==> src/rtl/seven_seg_scan_ctrl.sv <==
// Time-multiplexed scan controller for an 8-digit common-anode seven-segment display.
// Double-buffered digit data swaps in only at frame boundaries; all pins are registered.
module seven_seg_scan_ctrl #(
  parameter int DIV  = 100000,
  parameter int DEAD = 16
) (
  input  logic        clk,
  input  logic        rst_n,
  input  logic        en,
  input  logic        ld,
  input  logic [31:0] ld_data,
  input  logic [7:0]  ld_den,
  input  logic [7:0]  ld_dp,
  output logic        pending,
  output logic        frame_start,
  output logic [7:0]  ss_sel,
  output logic [6:0]  ss_seg,
  output logic        ss_dp
);

  localparam int CNT_MAX = (DIV > DEAD) ? DIV : DEAD;
  localparam int CW      = (CNT_MAX > 2) ? $clog2(CNT_MAX) : 1;

  typedef enum logic [1:0] {
    ST_OFF   = 2'd0,
    ST_DEAD  = 2'd1,
    ST_DRIVE = 2'd2
  } state_t;

  state_t      r_state;
  logic [2:0]  r_digit;
  logic [CW-1:0] r_cnt;

  logic [31:0] r_sh_data;
  logic [7:0]  r_sh_den;
  logic [7:0]  r_sh_dp;
  logic [31:0] r_ac_data;
  logic [7:0]  r_ac_den;
  logic [7:0]  r_ac_dp;
  logic        r_pending;

  logic        r_frame_start;
  logic [7:0]  r_ss_sel;
  logic [6:0]  r_ss_seg;
  logic        r_ss_dp;

  state_t      w_state_next;
  logic [2:0]  w_digit_next;
  logic [CW-1:0] w_cnt_next;
  logic        w_boundary;
  logic        w_xfer;
  logic        w_pending_next;

  logic [31:0] w_ac_data_next;
  logic [7:0]  w_ac_den_next;
  logic [7:0]  w_ac_dp_next;

  logic [3:0]  w_nib [8];
  logic [7:0]  w_sel_next;
  logic [6:0]  w_seg_next;
  logic        w_dp_next;

  function automatic logic [6:0] hex_decode(input logic [3:0] val);
    logic [6:0] seg;
    case (val)
      4'h0: seg = 7'h40;
      4'h1: seg = 7'h79;
      4'h2: seg = 7'h24;
      4'h3: seg = 7'h30;
      4'h4: seg = 7'h19;
      4'h5: seg = 7'h12;
      4'h6: seg = 7'h02;
      4'h7: seg = 7'h78;
      4'h8: seg = 7'h00;
      4'h9: seg = 7'h10;
      4'hA: seg = 7'h08;
      4'hB: seg = 7'h03;
      4'hC: seg = 7'h46;
      4'hD: seg = 7'h21;
      4'hE: seg = 7'h06;
      default: seg = 7'h0E;
    endcase
    return seg;
  endfunction

  // Scan sequencer; a boundary is any entry into DEAD for digit 0.
  always_comb begin
    w_state_next = r_state;
    w_digit_next = r_digit;
    w_cnt_next   = r_cnt;
    w_boundary   = 1'b0;
    if (!en) begin
      w_state_next = ST_OFF;
      w_digit_next = 3'd0;
      w_cnt_next   = '0;
    end else begin
      case (r_state)
        ST_OFF: begin
          w_state_next = ST_DEAD;
          w_digit_next = 3'd0;
          w_cnt_next   = '0;
          w_boundary   = 1'b1;
        end
        ST_DEAD: begin
          if (r_cnt == CW'(DEAD - 1)) begin
            w_state_next = ST_DRIVE;
            w_cnt_next   = '0;
          end else begin
            w_cnt_next = r_cnt + CW'(1);
          end
        end
        ST_DRIVE: begin
          if (r_cnt == CW'(DIV - 1)) begin
            w_state_next = ST_DEAD;
            w_digit_next = r_digit + 3'd1;
            w_cnt_next   = '0;
            w_boundary   = (r_digit == 3'd7);
          end else begin
            w_cnt_next = r_cnt + CW'(1);
          end
        end
        default: begin
          w_state_next = ST_OFF;
          w_digit_next = 3'd0;
          w_cnt_next   = '0;
        end
      endcase
    end
  end

  // A load on the boundary edge lands in the shadow set after the old shadow moves to active.
  assign w_xfer         = w_boundary & r_pending;
  assign w_pending_next = ld | (r_pending & ~w_xfer);
  assign w_ac_data_next = w_xfer ? r_sh_data : r_ac_data;
  assign w_ac_den_next  = w_xfer ? r_sh_den  : r_ac_den;
  assign w_ac_dp_next   = w_xfer ? r_sh_dp   : r_ac_dp;

  genvar gi;
  generate
    for (gi = 0; gi < 8; gi++) begin : g_nib
      assign w_nib[gi] = w_ac_data_next[4*gi +: 4];
    end
  endgenerate

  // Pins are decoded from next-state so they change together with the state register.
  always_comb begin
    w_sel_next = 8'hFF;
    w_seg_next = 7'h7F;
    w_dp_next  = 1'b1;
    if (w_state_next == ST_DRIVE) begin
      w_sel_next = w_ac_den_next[w_digit_next] ? ~(8'b1 << w_digit_next) : 8'hFF;
      w_seg_next = hex_decode(w_nib[w_digit_next]);
      w_dp_next  = ~w_ac_dp_next[w_digit_next];
    end
  end

  always_ff @(posedge clk or negedge rst_n) begin
    if (!rst_n) begin
      r_state <= ST_OFF;
      r_digit <= 3'd0;
      r_cnt   <= '0;
    end else begin
      r_state <= w_state_next;
      r_digit <= w_digit_next;
      r_cnt   <= w_cnt_next;
    end
  end

  always_ff @(posedge clk or negedge rst_n) begin
    if (!rst_n) begin
      r_sh_data <= 32'h0;
      r_sh_den  <= 8'h0;
      r_sh_dp   <= 8'h0;
      r_ac_data <= 32'h0;
      r_ac_den  <= 8'h0;
      r_ac_dp   <= 8'h0;
      r_pending <= 1'b0;
    end else begin
      if (ld) begin
        r_sh_data <= ld_data;
        r_sh_den  <= ld_den;
        r_sh_dp   <= ld_dp;
      end
      r_ac_data <= w_ac_data_next;
      r_ac_den  <= w_ac_den_next;
      r_ac_dp   <= w_ac_dp_next;
      r_pending <= w_pending_next;
    end
  end

  always_ff @(posedge clk or negedge rst_n) begin
    if (!rst_n) begin
      r_frame_start <= 1'b0;
      r_ss_sel      <= 8'hFF;
      r_ss_seg      <= 7'h7F;
      r_ss_dp       <= 1'b1;
    end else begin
      r_frame_start <= w_boundary;
      r_ss_sel      <= w_sel_next;
      r_ss_seg      <= w_seg_next;
      r_ss_dp       <= w_dp_next;
    end
  end

  assign pending     = r_pending;
  assign frame_start = r_frame_start;
  assign ss_sel      = r_ss_sel;
  assign ss_seg      = r_ss_seg;
  assign ss_dp       = r_ss_dp;

endmodule

==> config.mk <==
export PLATFORM = asap7
export DESIGN_NAME = seven_seg_scan_ctrl
export DESIGN_NICKNAME = d
export VERILOG_FILES = /design/src/rtl/seven_seg_scan_ctrl.sv
export SDC_FILE = /design/constraint.sdc
export NUM_CORES = 1
export LEC_CHECK = 0
export ABC_AREA = 0
export ABC_CLOCK_PERIOD_IN_PS = 510
export BUFFER_PORTS_ARGS = -buffer_cell BUFx2_ASAP7_75t_R
export CAP_MARGIN = 20
export CORE_ASPECT_RATIO = 1.25
export CORE_MARGIN = 2.5
export CORE_UTILIZATION = 60
export CORNER = TC
export DETAILED_ROUTE_END_ITERATION = 16
export MAX_ROUTING_LAYER = M5
export PLACE_DENSITY = 0.82
export SETUP_SLACK_MARGIN = 10.0
export SYNTH_ARGS = -nofsm -noshare
export SYNTH_HDL_FRONTEND = slang
export SYNTH_SLANG_ARGS = --single-unit
export TNS_END_PERCENT = 30
==> constraint.sdc <==
# times in ps, capacitances in fF
create_clock -name clk -period 510 [get_ports clk]
set_clock_uncertainty 5 [all_clocks]
set_input_delay 25.5 -clock clk [delete_from_list [all_inputs] [get_ports clk]]
set_output_delay 25.5 -clock clk [all_outputs]
set_load 5 [all_outputs]
==> impl_metrics.toml, run 1 <==
[status]
outcome = "complete, no violations"

[cells_and_area]
fillers = 610
final_cell_mix = "213 x BUFx2, 136 x DFFASRHQNx1, 136 x TIEHIx1"
area_delta_synth_final_pct = 30.1
fin_cells = 1073
fin_nets = 1010
register_area_sq_um = 51.6
layout-drive-gt1-share_pct = 34.7
layout_commonest_cell = "BUFx2"
multi_input_area_sq_um = 39.3
num_antenna_cells = 0

[detailed_routing]
drc = 0
drtIter0Drc = 345
routed_wirelength_mm = 2.25
routed_via_density = 6.87
drt_pass1_iterations = 4
ant_nets = 0
wl_per_cell_um = 2.10
num_vias = 7371

[sta]
fin_hold_ws_ps = 5.31
finalCriticalPeriod_ps = 493
period_share_pct = 96.6
drv_slew = 0
fmax_mhz = 2030
rsz0062_at_grt = "true"
hold_violations = 0
fin_tns_setup_ps = 0
setup_viol_count_final = 0
tightest_slew_ps = 246
slew_headroom_pct = 23.2

[setup_path]
required_ps = 580
crit_type = "reg2reg"
cp_max_fo = 24
crit_arrival_ps = 563
r2r_slack_ps = 17
endpoint_kind = "register"
startpoint_type = "register"

[run]
maxCapViolCount = 0

[global_route]
grt_pass1_vias = 6854
grt_pass1_wl_mm = 3.56
grt_max_degree = 93
grt_overflow_total = 0
grt.total_usage_pct = 11.4

[power]
irDropWorstVdd_mv = 4.13
pwr-share-seq_pct = 40.0
p_int_mw = 0.544
netSwitchingFraction_pct = 30.2
pwr-share-comb_pct = 18.7
leakagePower_nw = 86.5
p_sw_mw = 0.236
clockPowerShare_pct = 41.3
power.density_mw_per_mm2 = 6240

[yosys]
yosysUniqueCellTypes = 40
yosys_warnings = 1
synth_seq_cells = 136
synthCells = 611
syn_area_sq_um = 96.0
synthFlopType = "DFFASRHQNx1"
avgSynthCellArea_sq_um = 0.157
ys_seq_area_share_pct = 53.7
synthArstFlopShare_pct = 100

[floorplanning]
ios = 70
fp.dieH_um = 19.1
die_area_sq_um = 312
fp-row-count = 51
core_area_sq_um = 155
start_util_pct = 62.1
die_w_um = 16.3

[placed_design]
dp.cells = 894
io_buffer_count = 69
place.gp.congestion = 0.642
dpl.hpwl_mm = 1.42

[clocking]
clk_latency_ps = 85
cts_root_buf = "BUFx4"
clk_path_buf_depth = 2
clock-sinks = 136
cts.htree.levels = 4
clk_pin_slew_ps = 17
cts_buffers = 17
tritoncts = "built"

[hold_path]
hp-class = "in2reg"
==> repair_timing <==
action                                  CTS  global route
pin swaps                                 1             0
setup buffers                             1             0
hold endpoints to repair                133             1
endpoints found under the setup margin    1             2
hold buffers                            145             1
resized for setup                         2             2
==> cells by family after synthesis <==
| kind of cell | count (synthesis) | share of synthesized area, % |
|---|---|---|
| flops | 136 | 53.7 |
| other cells | 1 | 0.0455 |
| xor+xnor | 4 | 0.668 |
| simple gates | 210 | 19.8 |
| compound gates | 170 | 20.2 |
| fa+ha+maj | 1 | 0.137 |
| buf+inv | 89 | 5.50 |
==> path summary, 6_finish.rpt <==
path | startpoint | endpoint | depth (start not counted)
setup / recovery | r_cnt[8] | ss_seg[0] | 11
hold / removal | ld_den[5] | r_sh_den[5] | 5
setup reg to reg | r_cnt[8] | ss_seg[0] | 11
hold reg to reg | r_ac_den[3] | r_ac_den[3] | 1
max in group asynchronous | rst_n | r_sh_data[20] | 4
min in group asynchronous | rst_n | r_cnt[3] | 3
==> sequential cells by signal (all words and copies together) (netlist names), 8 cells and up <==
| register | cells |
|---|---|
| r_ac_data | 32 |
| r_cnt | 17 |
| r_sh_dp | 8 |
| ss_sel | 8 |
| r_ac_dp | 8 |
| r_ac_den | 8 |
| r_sh_den | 8 |
| r_sh_data | 32 |
==> worst max-delay path, stage by stage (launching register included) <==
cell and delay, ps:
DFFASRHQNx1 71, AND4x1 47, AND5x1 48, AO22x2 44, BUFx6f 35, AND3x1 39, AOI211x1 16, OA33x2 51
AND2x4 27, OR3x1 35, AND4x1 21, OR4x1 38
==> synthesized netlist by cell type, types with 2 or more instances <==
| cell type | instances | area (sq um) |
|---|---|---|
| OA21x2 | 13 | 1.33 |
| AND2x4 | 2 | 0.292 |
| AO32x1 | 2 | 0.233 |
| OAI21x1 | 5 | 0.583 |
| AO21x1 | 72 | 6.30 |
| OA211x2 | 5 | 0.583 |
| OA22x2 | 3 | 0.437 |
| NOR2x1 | 45 | 3.94 |
| OR5x1 | 3 | 0.350 |
| BUFx6f | 2 | 0.292 |
| AOI211x1 | 20 | 3.50 |
| BUFx2 | 28 | 2.04 |
| XOR2x2 | 4 | 0.642 |
| OR4x1 | 6 | 0.612 |
| AND4x1 | 6 | 0.612 |
| OA33x2 | 4 | 0.583 |
| AO221x1 | 6 | 0.875 |
| DFFASRHQNx1 | 136 | 51.6 |
| OR3x1 | 12 | 1.05 |
| NAND2x1 | 32 | 2.80 |
| AND2x2 | 22 | 1.92 |
| AND3x1 | 65 | 5.69 |
| OR2x2 | 13 | 1.14 |
| INVx1 | 51 | 2.23 |
| AO22x1 | 3 | 0.394 |
| BUFx3 | 5 | 0.437 |
| AOI21x1 | 33 | 3.85 |
==> cell type report <==
cell class | instances | area share (%)
multi-input cells | 385 | 31.4
clock buffers | 22 | 3.44
well taps | 102 | 2.38
tie cells | 136 | 4.76
clock inverters | 10 | 0.968
inverters | 54 | 2.01
repair buffers | 228 | 13.8
flip-flops and latches | 136 | 41.3
==> routing by layer <==
layer / GRT usage [%] / wire, um / up-vias
M1: - / - / 2663
M2: 17.9 / 710 / 4021
M3: 18.8 / 1200 / 620
M4: 3.24 / 268 / 67
M5: 2.70 / 70 / 0
M6: - / 0 / 0
M7: - / 0 / -
==> power groups by stage <==
stage	combinational (mW)	clock [mW]	sequential, mW
after floorplan	0.0960	0	0.313
after global placement	0.115	0	0.316
after detailed placement	0.118	0	0.317
after CTS	0.141	0.321	0.311
after global routing	0.152	0.332	0.313
final	0.146	0.322	0.312
==> stage by stage <==
stage          power (mW)  setup slack, ps  cell area (sq um)  util, %
6_report            0.780             17.1                125     80.8
5_1_grt             0.798             7.96                125     80.8
4_1_cts             0.773             22.6                125     80.7
3_5_place_dp        0.434             7.54                109     70.2
3_3_place_gp        0.431             16.7                109     70.2
2_1_floorplan       0.409             49.4                102        -
Power figures use the tool's default switching activity.
==> run 2, diff against run 1 <==
--- a/config.mk
+++ b/config.mk
@@ -6,7 +6,7 @@
 export NUM_CORES = 1
 export LEC_CHECK = 0
 export ABC_AREA = 0
-export ABC_CLOCK_PERIOD_IN_PS = 510
+export ABC_CLOCK_PERIOD_IN_PS = 629
 export BUFFER_PORTS_ARGS = -buffer_cell BUFx2_ASAP7_75t_R
 export CAP_MARGIN = 20
 export CORE_ASPECT_RATIO = 1.25
==> constraint.sdc (replaced) <==
# times in ps, capacitances in fF
create_clock -name clk -period 629 [get_ports clk]
set_clock_uncertainty 5 [all_clocks]
set_input_delay 94.35 -clock clk [delete_from_list [all_inputs] [get_ports clk]]
set_output_delay 94.35 -clock clk [all_outputs]
set_load 5 [all_outputs]
==> run 2 against run 1 <==
Effect of this change:
- count of clock-buffer cells in the layout did not move
- setup slack better by 71 ps
- final area shrank 9.0%
- critical path depth unchanged
- non-clock buffer count down 151
- maximum frequency down 8.9%
- largest cell class unchanged
- utilization fell by 7.3 points
- global-route usage fell by 1.7 points
- combinational power decreased by 33%
- sequential share of layout area increased by 4.1 points
==> impl_metrics.toml, run 2 (synthesis results as in run 1) <==
[status]
outcome = "complete, no violations"

[cells_and_area]
final_cell_mix = "136 x DFFASRHQNx1, 136 x TIEHIx1, 72 x AO21x1"
multi_input_area_sq_um = 39.2
fillers = 740
fin_nets = 859
num_antenna_cells = 0
layout-drive-gt1-share_pct = 22.4
area_delta_synth_final_pct = 18.4
register_area_sq_um = 51.6
top_regs = "r_ac_data (32), r_sh_data (32), r_cnt (17)"

[setup_path]
crit_type = "reg2reg"
critPathMaxStageDelay_ps = 75
r2r_slack_ps = 88
crit_arrival_ps = 598
critical-path-top-delay-family = "simple AND/OR/NAND/NOR gates"
endpoint_kind = "register"
crit_slowest_cell = "OR5x1"
path_buf_inv = 1
required_ps = 686
startpoint_type = "register"
cp_max_fo = 21
cp_common_cell = "OR2x2"
path_cells = "OR5x1 > NOR2x1 > OR2x2 > AND3x4 > INVx2 > OA211x2 > OA33x2 > NAND2x1 > AND3x1 > OR2x2 > AO221x1"

[power]
pwr-share-comb_pct = 16.0
p_sw_mw = 0.183
power.density_mw_per_mm2 = 5330
netSwitchingFraction_pct = 30.2
p_int_mw = 0.423
clockPowerShare_pct = 42.3
pwr-share-seq_pct = 41.7
leakagePower_nw = 74.8
irDropWorstVdd_mv = 3.38

[run]
maxCapViolCount = 0

[global_route]
grt_max_degree = 71
grt.total_usage_pct = 9.70
grt_overflow_total = 0
grt_pass1_vias = 5993
grt_pass1_wl_mm = 3.04

[clocking]
clk_path_buf_depth = 2
cts_root_buf = "BUFx4"
cts.htree.levels = 4
clk_latency_ps = 84
tritoncts = "built"
clock-sinks = 136
clk_pin_slew_ps = 15
cts_resized = 0
hold_buffers = 0
cts_setup_buffers = 0
cts_buffers = 17

[floorplanning]
start_util_pct = 62.1
fp.dieH_um = 19.1
die_w_um = 16.3
core_area_sq_um = 155
ios = 70
die_area_sq_um = 312
fp-row-count = 51

[sta]
tightest_slew_ps = 242
setup_viol_count_final = 0
fmax_mhz = 1850
fin_tns_setup_ps = 0
drv_slew = 0
hold_violations = 0
rsz0062_at_grt = "false"
finalCriticalPeriod_ps = 541
period_share_pct = 86.0
fin_ws_ps = 87.9
slew_headroom_pct = 24.5

[detailed_routing]
routed_via_density = 6.99
wl_m4_um = 248
routed_wirelength_mm = 1.89
num_vias = 6441
wl_m2_um = 630
drc = 0
wl_per_cell_um = 2.05
ant_nets = 0
drtIter0Drc = 218
drt_pass1_iterations = 4
wl_m3_um = 945
maxUsedRoutingLayer = "M5"

[hold_path]
hp-class = "in2async"

[placed_design]
place.gp.congestion = 0.630
io_buffer_count = 69
pre_cts_ws_ps = 95.2
dpl.hpwl_mm = 1.41
-- run 2: cell types whose count changed in the layout (fill, tap and decap cells not counted), sizes merged --
cell and change:
INV -1, BUF -151, CKINVDC +1
-- run 2: path summary, 6_finish.rpt --
path,start,endpoint,depth (start not counted)
worst max register to register,r_cnt[0],ss_seg[3],11
worst min-delay path,rst_n,r_cnt[12],1
worst min register to register,r_ac_den[3],r_ac_den[3],1
worst max-delay path,r_cnt[0],ss_seg[3],11
max in group asynchronous,rst_n,r_sh_data[2],2
min in group clk,ld_dp[4],r_sh_dp[4],2
-- run 2: metrics by stage --
step	total power, mW	area (sq um)	hold WS (ps)	util (%)	std cells
after floorplan	0.332	102	48.3	-	746
after global placement	0.350	108	50.5	69.9	890
after detailed placement	0.352	108	50.4	69.9	890
after CTS	0.606	114	22.1	73.5	922
after global routing	0.621	114	18.9	73.5	922
final	0.606	114	20.2	73.5	922
-- run 2: cell type report --
class / count / area share [%]
Clock inverter: 10 / 1.24
Inverter: 54 / 2.21
Tap cell: 102 / 2.62
Timing Repair Buffer: 77 / 5.23
Multi-Input combinational cell: 385 / 34.4
Sequential cell: 136 / 45.3
Clock buffer: 22 / 3.69
Tie cell: 136 / 5.23
-- run 2: power groups by stage --
stage          Sequential [mW]  Clock [mW]  Combinational [mW]
2_1_floorplan            0.254           0              0.0778
3_3_place_gp             0.256           0              0.0936
3_5_place_dp             0.257           0              0.0955
4_1_cts                  0.253       0.257              0.0960
5_1_grt                  0.254       0.266               0.102
6_report                 0.253       0.256              0.0971
-- run 2: routing by layer --
metal,up-vias,global-route usage (%)
M1,2361,-
M2,3562,15.7
M3,457,15.0
M4,61,3.34
M5,0,2.38
M6,0,-
M7,-,-
-- run 2: worst register-to-register path: cells and delay by family (launching register included) --
family                 cells  stage delay [ps]
buffers and inverters      1               50
AND/OR/NAND/NOR            7              264
AO/OA/AOI/OAI              3              129
flip-flops                 1               75
==> run 3, diff against run 2 <==
--- a/config.mk
+++ b/config.mk
@@ -11,11 +11,11 @@
 export CAP_MARGIN = 20
 export CORE_ASPECT_RATIO = 1.25
 export CORE_MARGIN = 2.5
-export CORE_UTILIZATION = 60
+export CORE_UTILIZATION = 25
 export CORNER = TC
 export DETAILED_ROUTE_END_ITERATION = 16
+export GPL_TIMING_DRIVEN = 0
 export MAX_ROUTING_LAYER = M5
-export PLACE_DENSITY = 0.82
 export SETUP_SLACK_MARGIN = 10.0
 export SYNTH_ARGS = -nofsm -noshare
 export SYNTH_HDL_FRONTEND = slang
==> run 3 against run 2 <==
Effect of this change:
- sequential power about the same
- final area rose by 4.8%
- die area rose by 94%
- cell count grew 8.8%
- via count shrank 2.1%
- routed wire length up 17%
- sequential share of layout area fell by 2.1 points
- maximum frequency increased by 7.3%
- clock power grew 27%
- sequential cell count stayed put
- hold slack better by 9.6 ps
- power increased by 12%
==> impl_metrics.toml, run 3 (synthesis results as in run 1) <==
[floorplanning]
die_w_um = 22.5
start_util_pct = 25.5
fp.dieH_um = 26.9
ios = 70
core_area_sq_um = 377
die_area_sq_um = 606
fp-row-count = 80

[power]
power.density_mw_per_mm2 = 5680
leakagePower_nw = 81.4
p_sw_mw = 0.179
irDropWorstVdd_mv = 2.77
netSwitchingFraction_pct = 26.4
clockPowerShare_pct = 48.0
p_int_mw = 0.498
pwr-share-seq_pct = 37.3
total_power_mw = 0.677
pwr-share-comb_pct = 14.7

[global_route]
grt_overflow_total = 0
grt.total_usage_pct = 5.83
grt_pass1_vias = 5879
grt_pass1_wl_mm = 3.38
grt_max_degree = 59

[cells_and_area]
fin_cells = 1003
final_cell_mix = "136 x DFFASRHQNx1, 136 x TIEHIx1, 97 x BUFx2"
final_util_pct = 31.6
top_regs = "r_ac_data (32), r_sh_data (32), r_cnt (17)"
area_delta_synth_final_pct = 24.1
num_antenna_cells = 0
fin_nets = 886
layout-drive-gt1-share_pct = 24.6
fillers = 1727

[clocking]
hold_buffers = 0
cts_buffers = 17
cts.htree.levels = 4
cts_root_buf = "BUFx8"
tritoncts = "built"
clk_pin_slew_ps = 12
clk_latency_ps = 80
cts_resized = 0
cts_setup_buffers = 0
clock-sinks = 136
clk_path_buf_depth = 2

[sta]
fmax_mhz = 1980
finalCriticalPeriod_ps = 504
slew_headroom_pct = 55.1
setup_viol_count_final = 0
tightest_slew_ps = 144
rsz0062_at_grt = "false"
fin_ws_ps = 125
period_share_pct = 80.1
fin_tns_setup_ps = 0
hold_violations = 0
drv_slew = 0

[placed_design]
place.gp.congestion = 0.615
dp.cells = 975
pre_cts_ws_ps = 133
io_buffer_count = 67
dpl.hpwl_mm = 1.69

[detailed_routing]
routed_via_density = 6.29
drt_pass1_iterations = 4
drc = 0
wl_per_cell_um = 2.19
drtIter0Drc = 177
routed_wirelength_mm = 2.20
ant_nets = 0
num_vias = 6306

[setup_path]
endpoint_kind = "register"
crit_type = "reg2reg"
cp_max_fo = 10
rr_worst_depth = 12
crit_arrival_ps = 555
startpoint_type = "register"
required_ps = 680

[run]
maxCapViolCount = 0

[hold_path]
hp-class = "in2async"

[status]
outcome = "complete, no violations"
## run 3: cell types whose count changed in the layout (fill, tap and decap cells not counted)
cell	change
INVx5	-3
INVx6	-2
BUFx6f	-1
BUFx4	-1
BUFx10	-17
BUFx2	+29
BUFx3	-1
CKINVDCx5p33	-2
BUFx24	+2
INVx4	-1
BUFx16f	+16
BUFx8	+4
## run 3: stage by stage
step | cell area, sq um | hold WS [ps]
2_1_floorplan | 102 | 48.3
3_3_place_gp | 111 | 49.9
3_5_place_dp | 112 | 50.3
4_1_cts | 119 | 25.0
5_1_grt | 119 | 25.7
6_report | 119 | 29.8
## run 3: final cells by class
| class | instances | area (sq um) | share of cell area [%] |
|---|---|---|---|
| multi-input combinational | 385 | 39.2 | 32.9 |
| clock buffer | 26 | 6.60 | 5.54 |
| buffer | 35 | 2.77 | 2.33 |
| tie | 136 | 5.95 | 4.99 |
| sequential | 136 | 51.6 | 43.3 |
| timing repair buffer | 69 | 5.79 | 4.86 |
| clock inverter | 2 | 0.146 | 0.122 |
| tap | 160 | 4.67 | 3.92 |
| inverter | 54 | 2.51 | 2.10 |
## run 3: path summary, 6_finish.rpt
| check | startpoint | to | slack, ps |
|---|---|---|---|
| min in group clk | ld_dp[5] | r_sh_dp[5] | 31 |
| worst min-delay path | rst_n | r_sh_data[8] | 30 |
| worst max register to register | r_cnt[0] | ss_seg[0] | 125 |
| worst min register to register | r_ac_den[1] | r_ac_den[1] | 50 |
| max in group asynchronous | rst_n | ss_sel[4] | 459 |
| worst max-delay path | r_cnt[0] | ss_seg[0] | 125 |
## run 3: power groups by stage
stage          combinational (mW)  sequential, mW  clock [mW]
2_1_floorplan              0.0778           0.254           0
3_3_place_gp               0.0971           0.257           0
3_5_place_dp               0.0996           0.256           0
4_1_cts                    0.0999           0.253       0.330
5_1_grt                     0.106           0.254       0.340
6_report                   0.0998           0.252       0.325
## run 3: per-layer routing
metal  wire (um)  vias to the layer above  global-route usage [%]  share of wire [%]
M5           101                        0                    1.86                4.6
M4           170                       57                    1.86                7.7
M1             -                     2411                       -                  -
M3          1070                      258                    8.56                 49
M6             0                        0                       -                  0
M7             0                        -                       -                  0
M2           856                     3580                    9.70                 39
## run 3: critical path, stage by stage, from the launching register on
cell	delay, ps
DFFASRHQNx1	74
OR5x1	53
BUFx3	26
NOR2x1	25
AO22x2	34
BUFx2	38
AND3x1	41
AOI211x1	16
OA33x2	49
NAND2x1	37
AO21x1	31
AND4x1	32
OR4x1	18
